[src/rtl/lsu_pkg.sv]
// Shared LSU definitions: access-size encodings, FSM states and alignment helpers.
package lsu_pkg;

    localparam logic [1:0] SZ_B = 2'b00;
    localparam logic [1:0] SZ_H = 2'b01;
    localparam logic [1:0] SZ_W = 2'b10;
    localparam logic [1:0] SZ_D = 2'b11;

    typedef enum logic [1:0] {
        IDLE = 2'b00,
        BUSY = 2'b01,
        DONE = 2'b10
    } state_t;

    // Low address bits that must be zero for a naturally aligned access.
    function automatic logic [2:0] align_bits(input logic [1:0] size);
        case (size)
            SZ_B:    align_bits = 3'b000;
            SZ_H:    align_bits = 3'b001;
            SZ_W:    align_bits = 3'b011;
            default: align_bits = 3'b111;
        endcase
    endfunction

    // Contiguous byte enables for an access of the given size, before lane shift.
    function automatic logic [7:0] size_bytes(input logic [1:0] size);
        case (size)
            SZ_B:    size_bytes = 8'h01;
            SZ_H:    size_bytes = 8'h03;
            SZ_W:    size_bytes = 8'h0F;
            default: size_bytes = 8'hFF;
        endcase
    endfunction

endpackage

[src/rtl/lsu_align.sv]
// Combinational lane logic: misalignment detect, store mask/shift, load extract/extend.
import lsu_pkg::*;

module lsu_align (
    input  logic [1:0]  size,
    input  logic [2:0]  off,
    input  logic        we,
    input  logic        uns,
    input  logic [63:0] wdata,
    input  logic [63:0] rdata,
    output logic        misaligned,
    output logic [7:0]  wmask,
    output logic [63:0] wdata_sh,
    output logic [63:0] rdata_ext
);

    logic [63:0] sh;
    logic        sx;

    always_comb begin
        misaligned = (off & align_bits(size)) != 3'b000;
        wmask      = we ? (size_bytes(size) << off) : 8'h00;
        wdata_sh   = wdata << {off, 3'b000};
        sh         = rdata >> {off, 3'b000};
        sx         = 1'b0;
        rdata_ext  = 64'h0;
        if (!we) begin
            case (size)
                SZ_B: begin
                    sx        = ~uns & sh[7];
                    rdata_ext = {{56{sx}}, sh[7:0]};
                end
                SZ_H: begin
                    sx        = ~uns & sh[15];
                    rdata_ext = {{48{sx}}, sh[15:0]};
                end
                SZ_W: begin
                    sx        = ~uns & sh[31];
                    rdata_ext = {{32{sx}}, sh[31:0]};
                end
                default: rdata_ext = sh;
            endcase
        end
    end

endmodule

[src/rtl/lsu.sv]
// Load/store unit: one outstanding access, aligned 64-bit memory port, bounded wait.
import lsu_pkg::*;

module lsu #(
    parameter int TIMEOUT = 255
) (
    input  logic        clk,
    input  logic        reset,
    input  logic        req_valid,
    output logic        req_ready,
    input  logic        req_we,
    input  logic [1:0]  req_size,
    input  logic        req_unsigned,
    input  logic [63:0] req_addr,
    input  logic [63:0] req_wdata,
    output logic        mem_ce,
    output logic        mem_we,
    output logic [63:0] mem_addr,
    output logic [63:0] mem_wdata,
    output logic [7:0]  mem_wmask,
    input  logic [63:0] mem_rdata,
    input  logic        mem_resp,
    output logic        resp_valid,
    input  logic        resp_ready,
    output logic [63:0] resp_data,
    output logic        resp_err
);

    localparam int CW = $clog2(TIMEOUT + 1);

    state_t        state;
    logic [CW-1:0] cnt;
    logic          r_we, r_uns;
    logic [1:0]    r_size;
    logic [2:0]    r_off;

    logic          a_we, a_uns, a_mis;
    logic [1:0]    a_size;
    logic [2:0]    a_off;
    logic [7:0]    a_wmask;
    logic [63:0]   a_wdata, a_rdata;

    // One aligner serves both phases: live request fields in IDLE, latched ones after.
    assign a_we   = (state == IDLE) ? req_we        : r_we;
    assign a_uns  = (state == IDLE) ? req_unsigned  : r_uns;
    assign a_size = (state == IDLE) ? req_size      : r_size;
    assign a_off  = (state == IDLE) ? req_addr[2:0] : r_off;

    assign req_ready = (state == IDLE);

    lsu_align u_align (
        .size       (a_size),
        .off        (a_off),
        .we         (a_we),
        .uns        (a_uns),
        .wdata      (req_wdata),
        .rdata      (mem_rdata),
        .misaligned (a_mis),
        .wmask      (a_wmask),
        .wdata_sh   (a_wdata),
        .rdata_ext  (a_rdata)
    );

    always_ff @(posedge clk) begin
        if (reset) begin
            state      <= IDLE;
            cnt        <= '0;
            r_we       <= 1'b0;
            r_uns      <= 1'b0;
            r_size     <= SZ_B;
            r_off      <= 3'b000;
            mem_ce     <= 1'b0;
            mem_we     <= 1'b0;
            mem_addr   <= 64'h0;
            mem_wdata  <= 64'h0;
            mem_wmask  <= 8'h00;
            resp_valid <= 1'b0;
            resp_err   <= 1'b0;
            resp_data  <= 64'h0;
        end else begin
            case (state)
                IDLE: if (req_valid) begin
                    r_we   <= req_we;
                    r_uns  <= req_unsigned;
                    r_size <= req_size;
                    r_off  <= req_addr[2:0];
                    if (a_mis) begin
                        state      <= DONE;
                        resp_valid <= 1'b1;
                        resp_err   <= 1'b1;
                        resp_data  <= 64'h0;
                    end else begin
                        state     <= BUSY;
                        cnt       <= '0;
                        mem_ce    <= 1'b1;
                        mem_we    <= req_we;
                        mem_addr  <= {req_addr[63:3], 3'b000};
                        mem_wdata <= a_wdata;
                        mem_wmask <= a_wmask;
                    end
                end
                BUSY: begin
                    // A response on the final allowed cycle still wins over the timeout.
                    if (mem_resp || cnt == CW'(TIMEOUT - 1)) begin
                        state      <= DONE;
                        mem_ce     <= 1'b0;
                        mem_we     <= 1'b0;
                        mem_wmask  <= 8'h00;
                        resp_valid <= 1'b1;
                        resp_err   <= ~mem_resp;
                        resp_data  <= mem_resp ? a_rdata : 64'h0;
                    end else begin
                        cnt <= cnt + 1'b1;
                    end
                end
                DONE: if (resp_ready) begin
                    state      <= IDLE;
                    resp_valid <= 1'b0;
                    resp_err   <= 1'b0;
                    resp_data  <= 64'h0;
                end
                default: state <= IDLE;
            endcase
        end
    end

endmodule
[config.mk]
export PLATFORM = ihp-sg13g2
export DESIGN_NAME = lsu
export DESIGN_NICKNAME = d
export VERILOG_FILES = /design/src/rtl/lsu_pkg.sv /design/src/rtl/lsu_align.sv /design/src/rtl/lsu.sv
export SDC_FILE = /design/constraint.sdc
export NUM_CORES = 1
export LEC_CHECK = 0
export CORE_MARGIN = 25
export CORE_UTILIZATION = 55
export CTS_CLUSTER_SIZE = 8
export DETAILED_ROUTE_END_ITERATION = 10
export DONT_BUFFER_PORTS = 1
export PLACE_DENSITY = 0.75
export SLEW_MARGIN = 5
export SYNTH_ARGS = -nofsm -noshare
export SYNTH_HDL_FRONTEND = slang
export SYNTH_SLANG_ARGS = --single-unit
[constraint.sdc]
create_clock -name clk -period 3.75 [get_ports clk]
set_clock_uncertainty 0.05 [all_clocks]
set_input_delay 0.75 -clock clk [delete_from_list [all_inputs] [get_ports clk]]
set_output_delay 0.75 -clock clk [all_outputs]
set_load 0.05 [all_outputs]
* Word-level counts from Yosys, hierarchy flattened
Cells that the tools add are included.
** Cells by class
- Add/subtract/negate cells :: 1
- Equal/unequal tests :: 11
- Shift operators :: 3
- Multiplexer cells :: 42
- Bitwise gates (word level) :: 7
- Reduce and logical (&&, ||, !) cells :: 12
** Operators with widths (count)
- two-way mux 64 bit :: 6
- case mux 64 bit (3 select lines) :: 2
- << shifter 64 x 6 -> 64 bit :: 1
- >> shifter 64 x 6 -> 64 bit :: 1
- two-way mux 8 bit :: 7
- case mux 8 bit (2 select lines) :: 2
- case mux 8 bit (3 select lines) :: 1
- two-way mux 1 bit :: 12
- two-way mux 2 bit :: 5
- != test 2 bit, second input constant :: 5
- case mux 3 bit (3 select lines) :: 1
- adder 8 x 1 -> 8 bit, second input constant :: 1
- == test 8 bit, second input constant :: 1
- AND reduction 4 bit :: 2
- << shifter 8 x 3 -> 8 bit :: 1
- case mux 1 bit (3 select lines) :: 2
- case mux 2 bit (3 select lines) :: 1
- AND reduction 3 bit :: 2
- nonzero test 3 bit :: 2
- AND reduction 5 bit :: 1
- == test 2 x 1 -> 1 bit, second input constant :: 2
- == test 2 bit, second input constant :: 2
- logical NOT 2 bit :: 2
- case mux 1 bit (2 select lines) :: 2
- other kinds (8) :: 12
** Storage, ports and cells
- Bits in registers :: 218
- Output and inout bits :: 205

* Logic depth before layout (Yosys ltp)
Gate-level depths: netlist (run 1).
- Word-level depth :: 9
- Mapped depth :: 14
- Gate-level depth less buffers :: 8

* Cells and area by module
From an unflattened synthesis (run 1), not the netlist that was laid out.
** Unflattened totals
- Cells, all modules :: 1664
- Area total of the unflattened synthesis :: 24919.1 um^2
** By module, submodules not included
- lsu :: area each 17510.4 um^2, times used 1, cells each 1021
- lsu_align :: area each 7408.7 um^2, times used 1, cells each 643

* Worst setup path before layout (run 1)
No wires, ideal clock.
- Path kind :: input to register
- From :: input port req_addr[0]
- To :: register resp_data[32]
- Slack :: 1.563 ns
- Data arrival time :: 1.999 ns
- Stages on the path :: 11
- Path through :: buf_1 mux2_1 buf_4 mux2_1 mux4_1 a22oi_1 buf_4 and2_1 buf_4 buf_8 a221oi_1
** Between the ends
- Word-level cells in the longest chain between the ends :: 8
- Elaborated cells on any way between the ends :: 14
- Those cells by class :: eq/ne (1); shift (1); mux (6); bitwise (4); reduce/logical (2)
** Ends and longest elaborated chain
- start: declaration :: RTL line lsu.sv:14 : input logic [63:0] req_addr,
- two-way mux 3 bit (*) :: RTL line lsu.sv:47 : assign a_off = (state == IDLE) ? req_addr[2:0] : r_off;
- >> shifter 64 x 6 -> 64 bit :: RTL line lsu_align.sv:24 : sh = rdata >> {off, 3'b000};
- AND 1 bit (on tied branches) :: RTL line lsu_align.sv:38, lsu_align.sv:30, lsu_align.sv:34
- case mux 64 bit (3 select lines) :: RTL line lsu_align.sv:28 : case (size)
- two-way mux 64 bit :: RTL line lsu_align.sv:27 : if (!we) begin
- two-way mux 64 bit :: RTL line lsu.sv:111 : resp_data <= mem_resp ? a_rdata : 64'h0;
- two-way mux 64 bit :: RTL line lsu.sv:104 : if (mem_resp || cnt == CW'(TIMEOUT - 1)) begin
- case mux 64 bit (3 select lines) :: RTL line lsu.sv:81 : case (state)
- end signal: assignment :: RTL line lsu.sv:111
- end: declaration :: RTL line lsu.sv:25 : output logic [63:0] resp_data,
Every way passes the cells marked *; elsewhere a longest branch is shown, timed or not. The select of a mux whose other input is x is not followed.
A chain may end at the register's enable or synchronous reset.

* Worst setup path after layout (run 1)
- From :: register state[1]
- To :: register mem_wdata[46]
** Between the ends
- Word-level cells in the longest chain between the ends :: 8
- Elaborated cells on any way between the ends :: 12
- Those cells by class :: eq/ne (2); shift (1); mux (3); bitwise (2); reduce/logical (4)
** Ends and longest elaborated chain
- start: declaration :: RTL line lsu.sv:31 : state_t state;
- start signal: assignment :: RTL line lsu.sv:66 : state <= IDLE;
- start signal: assignment :: RTL line lsu.sv:88 : state <= DONE;
- start signal: assignment :: RTL line lsu.sv:93 : state <= BUSY;
- logical NOT 2 bit (*) :: RTL line lsu.sv:46, lsu.sv:47, lsu.sv:81
- two-way mux 2 bit :: RTL line lsu.sv:46 : assign a_size = (state == IDLE) ? req_size : r_size;
- == test 2 bit, or another cell as far along :: RTL line lsu_pkg.sv:17 : case (size)
- case mux 3 bit (3 select lines) :: RTL line lsu_pkg.sv:17
- AND 3 bit :: RTL line lsu_align.sv:21 : misaligned = (off & align_bits(size)) != 3'b000;
- nonzero test 3 bit :: RTL line lsu_align.sv:21
- NOT 1 bit (no line)
- AND reduction 3 bit (no line)
- end signal: assignment :: RTL line lsu.sv:98 : mem_wdata <= a_wdata;
- end: declaration :: RTL line lsu.sv:19 : output logic [63:0] mem_wdata,
Every way passes the cells marked *; elsewhere a longest branch is shown, timed or not.

==> results of run 1 <==
## power by group
| group | internal, mW | switching [mW] | total, mW |
|---|---|---|---|
| clock | 1.21 | 0.680 | 1.90 |
| sequential | 3.29 | 0.227 | 3.52 |
| combinational | 0.407 | 0.596 | 1.00 |
| total | 4.91 | 1.50 | 6.42 |
## worst min path at each step
stage	from	to	cells after the start
after detailed placement	cnt[5]$_SDFFE_PP0P_	cnt[5]$_SDFFE_PP0P_	2
after floorplan	cnt[5]$_SDFFE_PP0P_	cnt[5]$_SDFFE_PP0P_	2
after global routing	r_uns$_SDFFE_PP0P_	r_uns$_SDFFE_PP0P_	2
final	r_uns$_SDFFE_PP0P_	r_uns$_SDFFE_PP0P_	2
after CTS	cnt[5]$_SDFFE_PP0P_	cnt[5]$_SDFFE_PP0P_	2
after global placement	cnt[5]$_SDFFE_PP0P_	cnt[5]$_SDFFE_PP0P_	2
## synth_stat cells
master    instances
a21o_1            8
a21oi_1         163
a221oi_1         69
a22oi_1         106
and2_1           17
and3_1            3
buf_1            96
buf_2            42
buf_4            11
buf_8             5
dfrbpq_1        218
inv_1            40
inv_8             1
mux2_1          150
mux4_1           22
nand2_1         253
nand2b_1         12
nand3_1          28
nand3b_1          4
nand4_1           5
nor2_1          121
nor2_2            3
nor2b_1           8
nor3_1           23
nor4_1            9
o21ai_1          41
or2_1             6
or3_1             5
tiehi             1
tielo             1
## layout make-up
class / instances / area, sq um / area share, %
clock buffer: 34 / 1430 / 5.39
inverter: 41 / 236 / 0.887
multi-input combinational: 1056 / 11600 / 43.5
sequential: 218 / 10700 / 40.2
tie: 221 / 1600 / 6.03
timing repair buffer: 145 / 1060 / 3.99
## state kept, by name, summed over array words and instances, names as in the netlist
register    flops
r_off           3
mem_wmask       8
r_uns           1
resp_data      64
mem_ce          1
mem_wdata      64
r_we            1
cnt             8
resp_err        1
state           2
mem_we          1
mem_addr       61
resp_valid      1
r_size          2
## cells by family (layout without fill, tap and decap cells)
group / Yosys count / after routing
simple gates: 497 / 497
mux: 172 / 172
other cells: 2 / 221
buf+inv: 195 / 220
compound gates: 387 / 387
flops: 218 / 218
## worst reg2reg max path, delay by kind of cell (launching register included)
family          cells  stage delay [ns]
compound gates      1             0.16
buf+inv             7             1.40
flops               1             0.24
mux                 2             0.53
simple gates        2             0.25
## layer usage
layer   vias to the layer above  share of wire [%]
Metal1                     5705                  -
Metal2                     5694                 49
Metal3                      507                 46
Metal4                       12                5.0
Metal5                        -              0.096
## stage by stage
step / instance area (sq um) / hold slack, ns / instances / setup WS, ns
6_report: 26600 / 0.260 / 1715 / 0.990
3_5_place_dp: 25200 / 0.259 / 1681 / 0.947
2_1_floorplan: 25400 / 0.232 / 1690 / 1.56
4_1_cts: 26600 / 0.266 / 1715 / 1.03
3_3_place_gp: 25200 / 0.247 / 1681 / 1.04
5_1_grt: 26600 / 0.291 / 1715 / 0.829
==> results list, run 1 <==
- For this run, the number of Yosys warnings is 1.
* Largest delay share family, worst path: buffers and inverters
- In the global route stage, Metal4 resource usage came out at 0.552%.
- Width of the die: 258 um
- Initial DRC Count: 1145
* Aggregate global routing overflow: 0
- The H-tree was split into 2 levels.
- Routed via count divided by cell count: 6.95
- # Taps: 0
- The first global-routing pass estimated 95600 um of wire.
- # nets final: 1917
* Total of flip-flops plus latches after synthesis: 218
- Simple-gate share of the synthesized area: 16.4%
* Maximum clock frequency: 0.362 GHz
- Length in cells of the worst reg-to-reg path: 12
- Setup TNS: 0 ns
* CTS tree: done
- No sink is reached through more buffers than the 3 on the longest clock path.
- After layout, the design draws a total of 6.42 mW.
- Traced cell by cell, the critical path runs through or2_1 > inv_8 > buf_1 > mux2_1 > buf_1 > buf_1 > buf_1 > buf_1 > buf_1 > mux4_1 > a221oi_1 > nor3_1.
* Required time of the critical path: 3.88 ns
* Layer with the highest usage after global routing: Metal2
- The area growth from synthesis to layout is 11.4%.
* Number of gates on the worst path with buffers counted: 12
* Wirelength per Cell: 39.5 um
- Clock-pin slew of the registers on the worst-case setup and hold paths: 0.03 ns
* Complex-gate fraction of the synthesized area: 17.2%
* Share of post-route cells with drive strength above 1: 2.33%
* Pwr/cell area: 241 nW/um^2
- Post-CTS Resized: 0
- The detail route stage leaves a number of antenna-violating nets equal to 0.
- Global routing consumed, on the Metal2 layer, 30.8% of the routing resources.
- Number of hold-repair buffers added at the cts stage: 0
- CP max FO: 8
- The most critical setup path has its startpoint at state[1]$_SDFFE_PP0P_.
- The final layout contains routed wiring with a total length of 67800 um.
* Slew at the pin with the worst max-slew slack: 0.635 ns
* Total half-perimeter wirelength after legalization and detailed placement: 56100 um
* Leakage Power: 1110 nW
- Core utilization of the finished layout: 62.8%
* Share of the clock period used by the worst path after layout: 73.6%
* Floorplan core area: 42300 sq um
- For this block, the via count after detailed routing is 11900.
- The top cell type by area accounts for 44.8% of the synthesized area.
- Average cell area after synthesis: 16.2 sq um
- Amount of wire on Metal3 after detailed routing: 31400 um
* Number of max-fanout violations in the final report: 0
- Ranked by total cell area, the synthesized netlist is headed by dfrbpq_1, mux2_1, nand2_1, a21oi_1, a22oi_1.
* Drc violations: 0
- Max-capacitance violation count: 0
* Overall track demand over capacity in global routing: 12.9%
- Total count of max-transition violations in the final report: 0
- Entering global routing, the biggest net connects 210 pins.
- STA classifies the critical path startpoint as a flip-flop.
- The worst-case IR drop observed on VDD is 2.71 mV.
* R2R setup slack: 0.99 ns
- Number of top-level design ports: 406
- Clock tree root buffer cell: buf_8
- Cell with the largest stage delay on the worst path: mux4_1
* Routed Metal2 length: 32900 um
- Worst slew margin relative to its limit: 74.7%
* Antenna violations before repair: 0
* Area share of xor/xnor cells in the synthesized design: 0%
* Distinct cells, synth: 30
* Via count of the first global-routing pass: 11700
* Buffers added on ports: 0
- Leaving out fill and tap cells, the most frequent cell in the layout is nand2_1.
- Global routing used 21.2% of the available Metal3 tracks.
* Final GP Congestion: 0.650
* Highest cell delay on the worst timing path: 0.28 ns
- Kind of critical path: flip-flop to flip-flop
- The synthesized netlist occupies a cell area of 23900 sq um.
- The largest total area in the synthesized netlist belongs to dfrbpq_1.
- In this run the worst setup path terminates at mem_wdata[46]$_SDFFE_PP0P_.
* Startpoint of the worst register-to-register path: state[1]$_SDFFE_PP0P_
- Antenna fix cells: 0
- The critical path contains buffers and inverters numbering 7 combined.
* Sequential area share after synthesis: 44.8%
- WL Metal4: 3410 um
- Setup Fix Bufs, Post-CTS: 0
- The worst setup path is captured at a flip-flop.
- The number of hold violations in the final report is 0.
- The die covers 66700 sq um.
* Source-to-sink clock delay at the later pin of the worst-skew pair: 0.31 ns
* Final min period: 2.76 ns
- STA puts the critical path data arrival time at 2.89 ns.
- Measured against the total synthesized area, the mux share comes to 14.9%.
- R2R Path End: mem_wdata[46]$_SDFFE_PP0P_
* Largest family of logic cells by synthesized area: compound AO/OA/AOI/OAI gates
- The number of clock buffers added by TritonCTS is 33.
- CP dominant cell by count: buf_1
- The library cells used most frequently in the layout, excluding fill and tap cells, are nand2_1, dfrbpq_1, tiehi.
- The first TritonRoute pass finished after 5 iterations.
- Number of failing setup endpoints in the final timing report: 0
* TritonCTS Sinks: 218
* Effective utilization at floorplan: 56.4%
- Cell count after synthesis: 1471
- Setup repair after global routing left no endpoint under its margin.
* Run status: complete, no violations
- Placement Rows: 54
- The die is 258 um tall.
* Type of the worst min-delay path: flip-flop to flip-flop
- Counting the fill cells in the layout gives 2170.
(Power assumes the default switching activity.)
==> inputs of run 2 (changes only) <==
Clock period 3.75 ns to 2.7 ns, I/O delays scaled along.
==> run 2 against run 1 <==
Effect of this change:
- first-iteration DRC count fell by 6.1%
- non-clock buffer count is 19 higher
- power grew 39%
- wire length rose by 0.11%
- combinational power up 41%
- final cell count up 1.1%
- sequential share of layout area decreased by 0.25 points
- global-route usage about the same
- register-to-register slack worse by 0.67 ns
- cell area grew 0.62%
- die area stayed put
- critical path type unchanged
- critical endpoint is now mem_wdata[51]$_SDFFE_PP0P_
==> results list, run 2 (same netlist as run 1, synthesis figures left out) <==
* Run status: complete, no violations (unchanged)
* Highest cell delay on the worst timing path: 0.31 ns (was 0.28 ns)
- Final setup slack of the worst path: 0.325 ns (was 0.990 ns)
- CTS tree: done (unchanged)
- The estimated wirelength of the detail-placed design is 56200 um (was 56100 um).
- The length of routed Metal4 wiring is 3950 um (was 3410 um).
- Cell-by-cell trace of the critical path: or2_1 > inv_8 > buf_1 > mux2_1 > buf_2 > buf_1 > buf_1 > mux4_1 > nand2_1 > o21ai_1 > a21oi_1 > nor2_1 (was or2_1 > inv_8 > buf_1 > mux2_1 > buf_1 > buf_1 > buf_1 > buf_1 > buf_1 > mux4_1 > a221oi_1 > nor3_1)
- The worst voltage drop across the vdd grid was 5.58 mV (was 2.71 mV).
- The number of tap cells inserted is 0 (unchanged).
- The number of instances resized during post-cts repair came to 0 (unchanged).
* Number of gates on the worst path with buffers counted: 12 (unchanged)
- Clock-pin slew of the registers on the worst-case setup and hold paths: 0.03 ns (about the same)
- Clock tree root buffer cell: buf_8 (unchanged)
- Via count of the first global-routing pass: 11700 (about the same)
- The worst endpoint data arrival time was 2.50 ns (was 2.89 ns).
- The total wirelength of the detailed-routed design was 67800 um (about the same).
- Effective utilization at floorplan: 56.4% (unchanged)
- Slew at the pin with the worst max-slew slack: 0.395 ns (was 0.635 ns)
* Source-to-sink clock delay at the later pin of the worst-skew pair: 0.31 ns (about the same)
- Floorplan core area: 42300 sq um (unchanged)
- The number of buffer and inverter instances along the worst setup path was 5 (was 7).
* Length in cells of the worst reg-to-reg path: 12 (unchanged)
- Maximum clock frequency: 0.421 GHz (was 0.362 GHz)
- The startpoint of the tightest hold check path was reset (was r_uns$_SDFFE_PP0P_).
- The number of top-level pins was 406 (unchanged).
- Aggregate global routing overflow: 0 (unchanged)
- Antenna violations before repair: 0 (unchanged)
- Share of the clock period used by the worst path after layout: 88.0% (was 73.6%)
* Most common cell after layout, fill and taps aside: nand2_1 (unchanged)
- The path category of the worst min-delay check was primary input to flip-flop (was flip-flop to flip-flop).
- The antenna diode instance count was 0 (unchanged).
- Width of the die: 258 um (unchanged)
* Worst slew margin relative to its limit: 84.2% (was 74.7%)
- # nets final: 1936 (was 1917)
- The startpoint type of the worst setup path is a flip-flop (unchanged).
- Biggest regs: mem_wdata x64, resp_data x64, mem_addr x61 (unchanged).
* First-pass GRT wire length: 95300 um (was 95600 um)
- The final number of setup-violating endpoints was 0 (unchanged).
- The start-to-end type of the worst setup path is flip-flop to flip-flop (unchanged).
- The routed wirelength normalized by instance count was 39.1 um (was 39.5 um).
- Via count: 12000 (was 11900)
* Placement Rows: 54 (unchanged)
- The proportion of power drawn by the clock network came to 29.5% (about the same).
- Hold-critical path endpoint: resp_data[58]$_SDFFE_PP0P_ (was r_uns$_SDFFE_PP0P_)
* Final ANT Viol Nets: 0 (unchanged)
- Number of hold-repair buffers added at the cts stage: 0 (unchanged)
* R2R Path End: mem_wdata[51]$_SDFFE_PP0P_ (was mem_wdata[46]$_SDFFE_PP0P_)
- The final-report max-slew violation count was 0 (unchanged).
* Overall track demand over capacity in global routing: 12.9% (about the same)
* Number of max-fanout violations in the final report: 0 (unchanged)
- Max-capacitance violation count: 0 (unchanged)
* Total internal power: 6.84 mW (was 4.91 mW)
- Routed Metal2 length: 32300 um (was 32900 um)
* Startpoint of the worst register-to-register path: state[1]$_SDFFE_PP0P_ (unchanged)
- Switching Share: 23.4% (about the same)
- The most common cell type on the critical path is buf_1 (unchanged).
- The port buffer count came to 0 (unchanged).
* TritonCTS Sinks: 218 (unchanged)
- Largest delay share family, worst path: buffers and inverters (unchanged)
- First-pass iteration count of the detailed router: 5 (unchanged)
* Routed via count divided by cell count: 6.91 (was 6.95)
- Number of CTS-inserted buffers: 33 (unchanged)
- R2R setup slack: 0.32 ns (was 0.99 ns)
- Worst setup timing slack at the placement stage: 0.350 ns (was 0.947 ns)
- The proportion of power drawn by flip-flops and latches is 54.7% (was 54.8%).
* Vertical die dimension: 258 um (unchanged)
- Switching pwr: 2.08 mW (was 1.50 mW)
* Pwr/cell area: 334 nW/um^2 (was 241 nW/um^2)
* Cell with the largest stage delay on the worst path: mux4_1 (unchanged)
* Final Hold Vio Count: 0 (unchanged)
- Part of the total power dissipated in combinational logic: 15.8% (was 15.6%)
* Deepest level of the CTS H-tree: 2 (unchanged)
- Required time of the critical path: 2.82 ns (was 3.88 ns)
* Die ar.: 66700 sq um (unchanged)
- Layout overhead on the synthesized area: 12.1% (was 11.4%)
- Leakage Power: 1100 nW (was 1110 nW)
- Most frequent cells in the layout: nand2_1, dfrbpq_1, tiehi (unchanged).
* Setup Fix Bufs, Post-CTS: 0 (unchanged)
- Unrepaired setup endpoints after global routing: false (unchanged).
- The total DRC errors in the routed layout came to 0 (unchanged).
* Initial DRC Count: 1075 (was 1145)
- The layout cell share with drive strength beyond 1 is 2.88% (was 2.33%).
* Amount of wire on Metal3 after detailed routing: 31400 um (about the same)
- Setup TNS: 0 ns (unchanged)
* Hold depth: 1 (was 2)
- Pin count of the biggest net entering global routing: 210 (unchanged)
- The critical path capture point type is a flip-flop (unchanged).
* Bufs on Longest Clock Path: 3 (unchanged)
- Final min period: 2.38 ns (was 2.76 ns)
* Final GP Congestion: 0.642 (was 0.650)
- The maximum net fanout on the critical path was 8 (unchanged).
## run 2: changes by cell type in the layout (fill, tap and decap cells not counted)
cell	previous run	this run
buf_4	1	0
buf_1	143	152
buf_8	5	6
buf_2	1	11
## run 2: worst max path at each step
stage	startpoint	end	slack, ns
4_1_cts	state[1]$_SDFFE_PP0P_	mem_wdata[51]$_SDFFE_PP0P_	0.34
3_3_place_gp	req_addr[0]	resp_data[62]$_SDFFE_PP0P_	0.40
5_1_grt	state[1]$_SDFFE_PP0P_	mem_addr[50]$_SDFFE_PP0P_	0.16
6_report	state[1]$_SDFFE_PP0P_	mem_wdata[51]$_SDFFE_PP0P_	0.32
3_5_place_dp	state[1]$_SDFFE_PP0P_	mem_wdata[51]$_SDFFE_PP0P_	0.35
2_1_floorplan	req_addr[0]	resp_data[32]$_SDFFE_PP0P_	0.72
## run 2: layout make-up
cell class              count  area, sq um
tie cells                 221         1600
repair buffers            164         1230
flip-flops and latches    218        10700
multi-input cells        1056        11600
inverters                  41          236
fillers                  2162        15600
clock buffers              34         1430
## run 2: per-stage QoR
| step | utilization [%] | area (sq um) | hold slack (ns) | instances | total power [mW] |
|---|---|---|---|---|---|
| detailed placement | 59.8 | 25300 | 0.266 | 1700 | 6.29 |
| global placement | 59.8 | 25300 | 0.250 | 1700 | 6.27 |
| CTS | 63.2 | 26800 | 0.272 | 1734 | 8.90 |
| finish | 63.2 | 26800 | 0.256 | 1734 | 8.92 |
| floorplan | - | 25400 | 0.232 | 1690 | 5.99 |
| global route | 63.2 | 26800 | 0.252 | 1734 | 9.18 |
## run 2: power by group through the flow
stage / Sequential, mW / Clock [mW] / Combinational (mW)
after CTS: 4.89 / 2.64 / 1.37
after global routing: 4.90 / 2.76 / 1.52
final: 4.88 / 2.63 / 1.41
after global placement: 4.92 / 0 / 1.35
after floorplan: 4.86 / 0 / 1.13
after detailed placement: 4.93 / 0 / 1.37
## run 2: routing by layer
metal   share of wire [%]  track usage (%)  vias up
Metal1                  -                -     5750
Metal2                 48             30.3     5636
Metal3                 46             21.3      573
Metal4                5.8            0.769       19
Metal5               0.36                0        -
==> inputs of run 3 (changes only) <==
Clock period 2.7 ns to 2.3 ns, I/O delays scaled along.
==> run 3 against run 2 <==
Effect of this change:
- setup slack lost 0.19 ns
- die area is the same
- critical endpoint is now resp_data[58]$_SDFFE_PP0P_
- non-clock buffer count grew 21
- cell area grew 1.2%
- sequential share of layout area shrank 0.47 points
==> results list, run 3 (same netlist as run 1, synthesis figures left out) <==
- Run status: complete, no violations (unchanged)
- Length in cells of the worst reg-to-reg path: 11 (was 12)
- Most frequent cells in the layout: nand2_1, dfrbpq_1, tiehi (unchanged)
- Buffers added on ports: 0 (unchanged)
* Leakage Power: 1080 nW (was 1100 nW)
- Clock tree root buffer cell: buf_8 (unchanged)
* Antenna violations before repair: 0 (unchanged)
* Beginning of the critical path: state[1]$_SDFFE_PP0P_ (unchanged)
* Switching pwr: 2.46 mW (was 2.08 mW)
* VDD IR-drop max: 6.30 mV (was 5.58 mV)
- The antenna diode instance count came to 0 (unchanged).
- The maximum net fanout on the critical path came to 8 (unchanged).
* Effective utilization at floorplan: 56.4% (unchanged)
- Die ar.: 66700 sq um (unchanged)
- The total DRC errors in the routed layout is 0 (unchanged).
- Power share of the clock group: 29.2% (was 29.5%)
* Most common cell after layout, fill and taps aside: nand2_1 (unchanged)
- The growth of design area from synthesis to finish is 13.5% (was 12.1%).
* Deepest level of the CTS H-tree: 2 (unchanged)
- CTS tree: done (unchanged)
* Vertical die dimension: 258 um (unchanged)
- The total wirelength of the detailed-routed design came to 68200 um (was 67800 um).
- Number of max-fanout violations in the final report: 0 (unchanged)
* Biggest regs: mem_wdata x64, resp_data x64, mem_addr x61 (unchanged)
* First-pass iteration count of the detailed router: 5 (unchanged)
* Number of top-level design ports: 406 (unchanged)
* Core utilization of the finished layout: 64.0% (was 63.2%)
* Part of the total power dissipated in combinational logic: 16.4% (was 15.8%)
- The total global routing track utilization came to 12.9% (about the same).
- The number of nets in the final layout was 1957 (was 1936).
* Maximum clock frequency: 0.461 GHz (was 0.421 GHz)
* Required time of the critical path: 2.40 ns (was 2.82 ns)
- The start-to-end type of the worst setup path was flip-flop to flip-flop (unchanged).
* Final GP Congestion: 0.649 (was 0.642)
* Type of the worst min-delay path: primary input to flip-flop (unchanged)
- The critical path capture point type was a flip-flop (unchanged).
* Worst slew margin relative to its limit: 82.3% (was 84.2%)
* Unrepaired setup endpoints after global routing: false (unchanged)
* Worst Setup Start Kind: flip-flop (unchanged)
* Layout filler cell count: 2152 (was 2162)
- Switching Share: 23.3% (was 23.4%)
* Floorplan core area: 42300 sq um (unchanged)
- Clock-pin slew of the registers on the worst-case setup and hold paths: 0.03 ns (about the same)
- The slew at the pin closest to its max-slew limit came to 0.443 ns (was 0.395 ns).
* Routed via count divided by cell count: 6.88 (was 6.91)
* Number of failing setup endpoints in the final timing report: 0 (unchanged)
* Final ANT Viol Nets: 0 (unchanged)
- TritonCTS Sinks: 218 (unchanged)
- Number of CTS-inserted buffers: 33 (unchanged)
- The register-to-register setup slack is 0.13 ns (was 0.32 ns).
* Width of the die: 258 um (unchanged)
- Initial DRC Count: 1095 (was 1075)
* Total internal power: 8.08 mW (was 6.84 mW)
* Worst setup timing slack at the placement stage: 0.158 ns (was 0.350 ns)
* PnR Total Power: 10.5 mW (was 8.92 mW)
* Via count of the first global-routing pass: 11800 (was 11700)
* Pwr/cell area: 389 nW/um^2 (was 334 nW/um^2)
- The estimated wirelength of the detail-placed design came to 56200 um (about the same).
- Placement Rows: 54 (unchanged)
- Share of post-route cells with drive strength above 1: 4.16% (was 2.88%)
- Pin count of the biggest net entering global routing: 210 (unchanged)
* Final min period: 2.17 ns (was 2.38 ns)
- Bufs on Longest Clock Path: 3 (unchanged)
- The aggregate global routing overflow was 0 (unchanged).
- The worst endpoint data arrival time came to 2.27 ns (was 2.50 ns).
- Storage cell area: 10700 sq um (unchanged)
* Placed cell area: 25600 sq um (was 25300 sq um)
- # Taps: 0 (unchanged)
- The routed via count came to 12100 (was 12000).
- The ratio of final minimum period to clock period came to 94.3% (was 88.0%).
- The number of hold violations in the final report is 0 (unchanged).
* Max-capacitance violation count: 0 (unchanged)
- The endpoint of the worst register-to-register path is resp_data[58]$_SDFFE_PP0P_ (was mem_wdata[51]$_SDFFE_PP0P_).
* Multi-input gate area: 11600 sq um (unchanged)
- The proportion of power drawn by flip-flops and latches is 54.4% (was 54.7%).
- The total non-filler cell area in the finished layout was 27100 sq um (was 26800 sq um).
- The termination of the worst setup path is resp_data[58]$_SDFFE_PP0P_ (was mem_wdata[51]$_SDFFE_PP0P_).
- The reg-to-reg critical path startpoint is state[1]$_SDFFE_PP0P_ (unchanged).
- First-pass GRT wire length: 95800 um (was 95300 um)
- Setup Fix Bufs, Post-CTS: 0 (unchanged)
- The routed wirelength normalized by instance count is 38.9 um (was 39.1 um).
- The final sum of negative setup slack came to 0 ns (unchanged).
* Final setup slack of the worst path: 0.131 ns (was 0.325 ns)
- Source-to-sink clock delay at the later pin of the worst-skew pair: 0.30 ns (was 0.31 ns)
- The final-report max-slew violation count came to 0 (unchanged).
-- run 3: cell types whose count changed in the layout (fill, tap and decap cells not counted), sizes merged --
cell  before  now
buf      198  219
-- run 3: area by class of cell --
type,count,share of cell area (%)
multi-input combinational,1056,42.7
sequential,218,39.4
tie,221,5.92
timing repair buffer,185,5.72
clock buffer,34,5.29
inverter,41,0.871
-- run 3: worst min path at each step --
stage | start | to | cells past startpoint
2_1_floorplan | cnt[5]$_SDFFE_PP0P_ | cnt[5]$_SDFFE_PP0P_ | 2
3_3_place_gp | cnt[5]$_SDFFE_PP0P_ | cnt[5]$_SDFFE_PP0P_ | 2
3_5_place_dp | r_uns$_SDFFE_PP0P_ | r_uns$_SDFFE_PP0P_ | 2
4_1_cts | req_unsigned | r_uns$_SDFFE_PP0P_ | 2
5_1_grt | req_addr[39] | mem_addr[39]$_SDFFE_PP0P_ | 2
6_report | reset | resp_data[61]$_SDFFE_PP0P_ | 1
-- run 3: worst max-delay path: stages, from the launching register on --
cell      delay (ns)
dfrbpq_1        0.23
or2_1           0.18
inv_8           0.05
buf_1           0.12
mux2_1          0.25
buf_2           0.19
a22oi_1         0.09
o21ai_1         0.17
nand4_1         0.13
and2_1          0.18
buf_1           0.19
a221oi_1        0.18
-- run 3: power by group through the flow --
stage / Combinational [mW] / Sequential, mW / Clock (mW)
finish: 1.73 / 5.73 / 3.08
global route: 1.86 / 5.75 / 3.23
CTS: 1.69 / 5.74 / 3.10
detailed placement: 1.68 / 5.78 / 0
global placement: 1.65 / 5.78 / 0
floorplan: 1.33 / 5.71 / 0
-- run 3: stage by stage --
step | instances | hold slack [ns]
floorplan | 1690 | 0.232
global placement | 1721 | 0.250
detailed placement | 1721 | 0.255
CTS | 1755 | 0.189
global route | 1755 | 0.174
finish | 1755 | 0.183
-- run 3: repair_timing --
| item | 4_1_cts | 5_1_grt |
|---|---|---|
| hold buffers | 0 | 0 |
| endpoints found under the hold margin | 0 | 0 |
| resized for setup | 0 | 1 |
| endpoints found under the setup margin | 0 | 3 |
-- run 3: routing by layer --
metal,wire length (um),GRT usage (%),part of all wire [%],up-vias
Metal2,32200,30.4,47,5695
Metal4,4000,0.598,5.9,7
Metal5,39,0,0.057,-
Metal1,-,-,-,5806
Metal3,32000,21.6,47,564
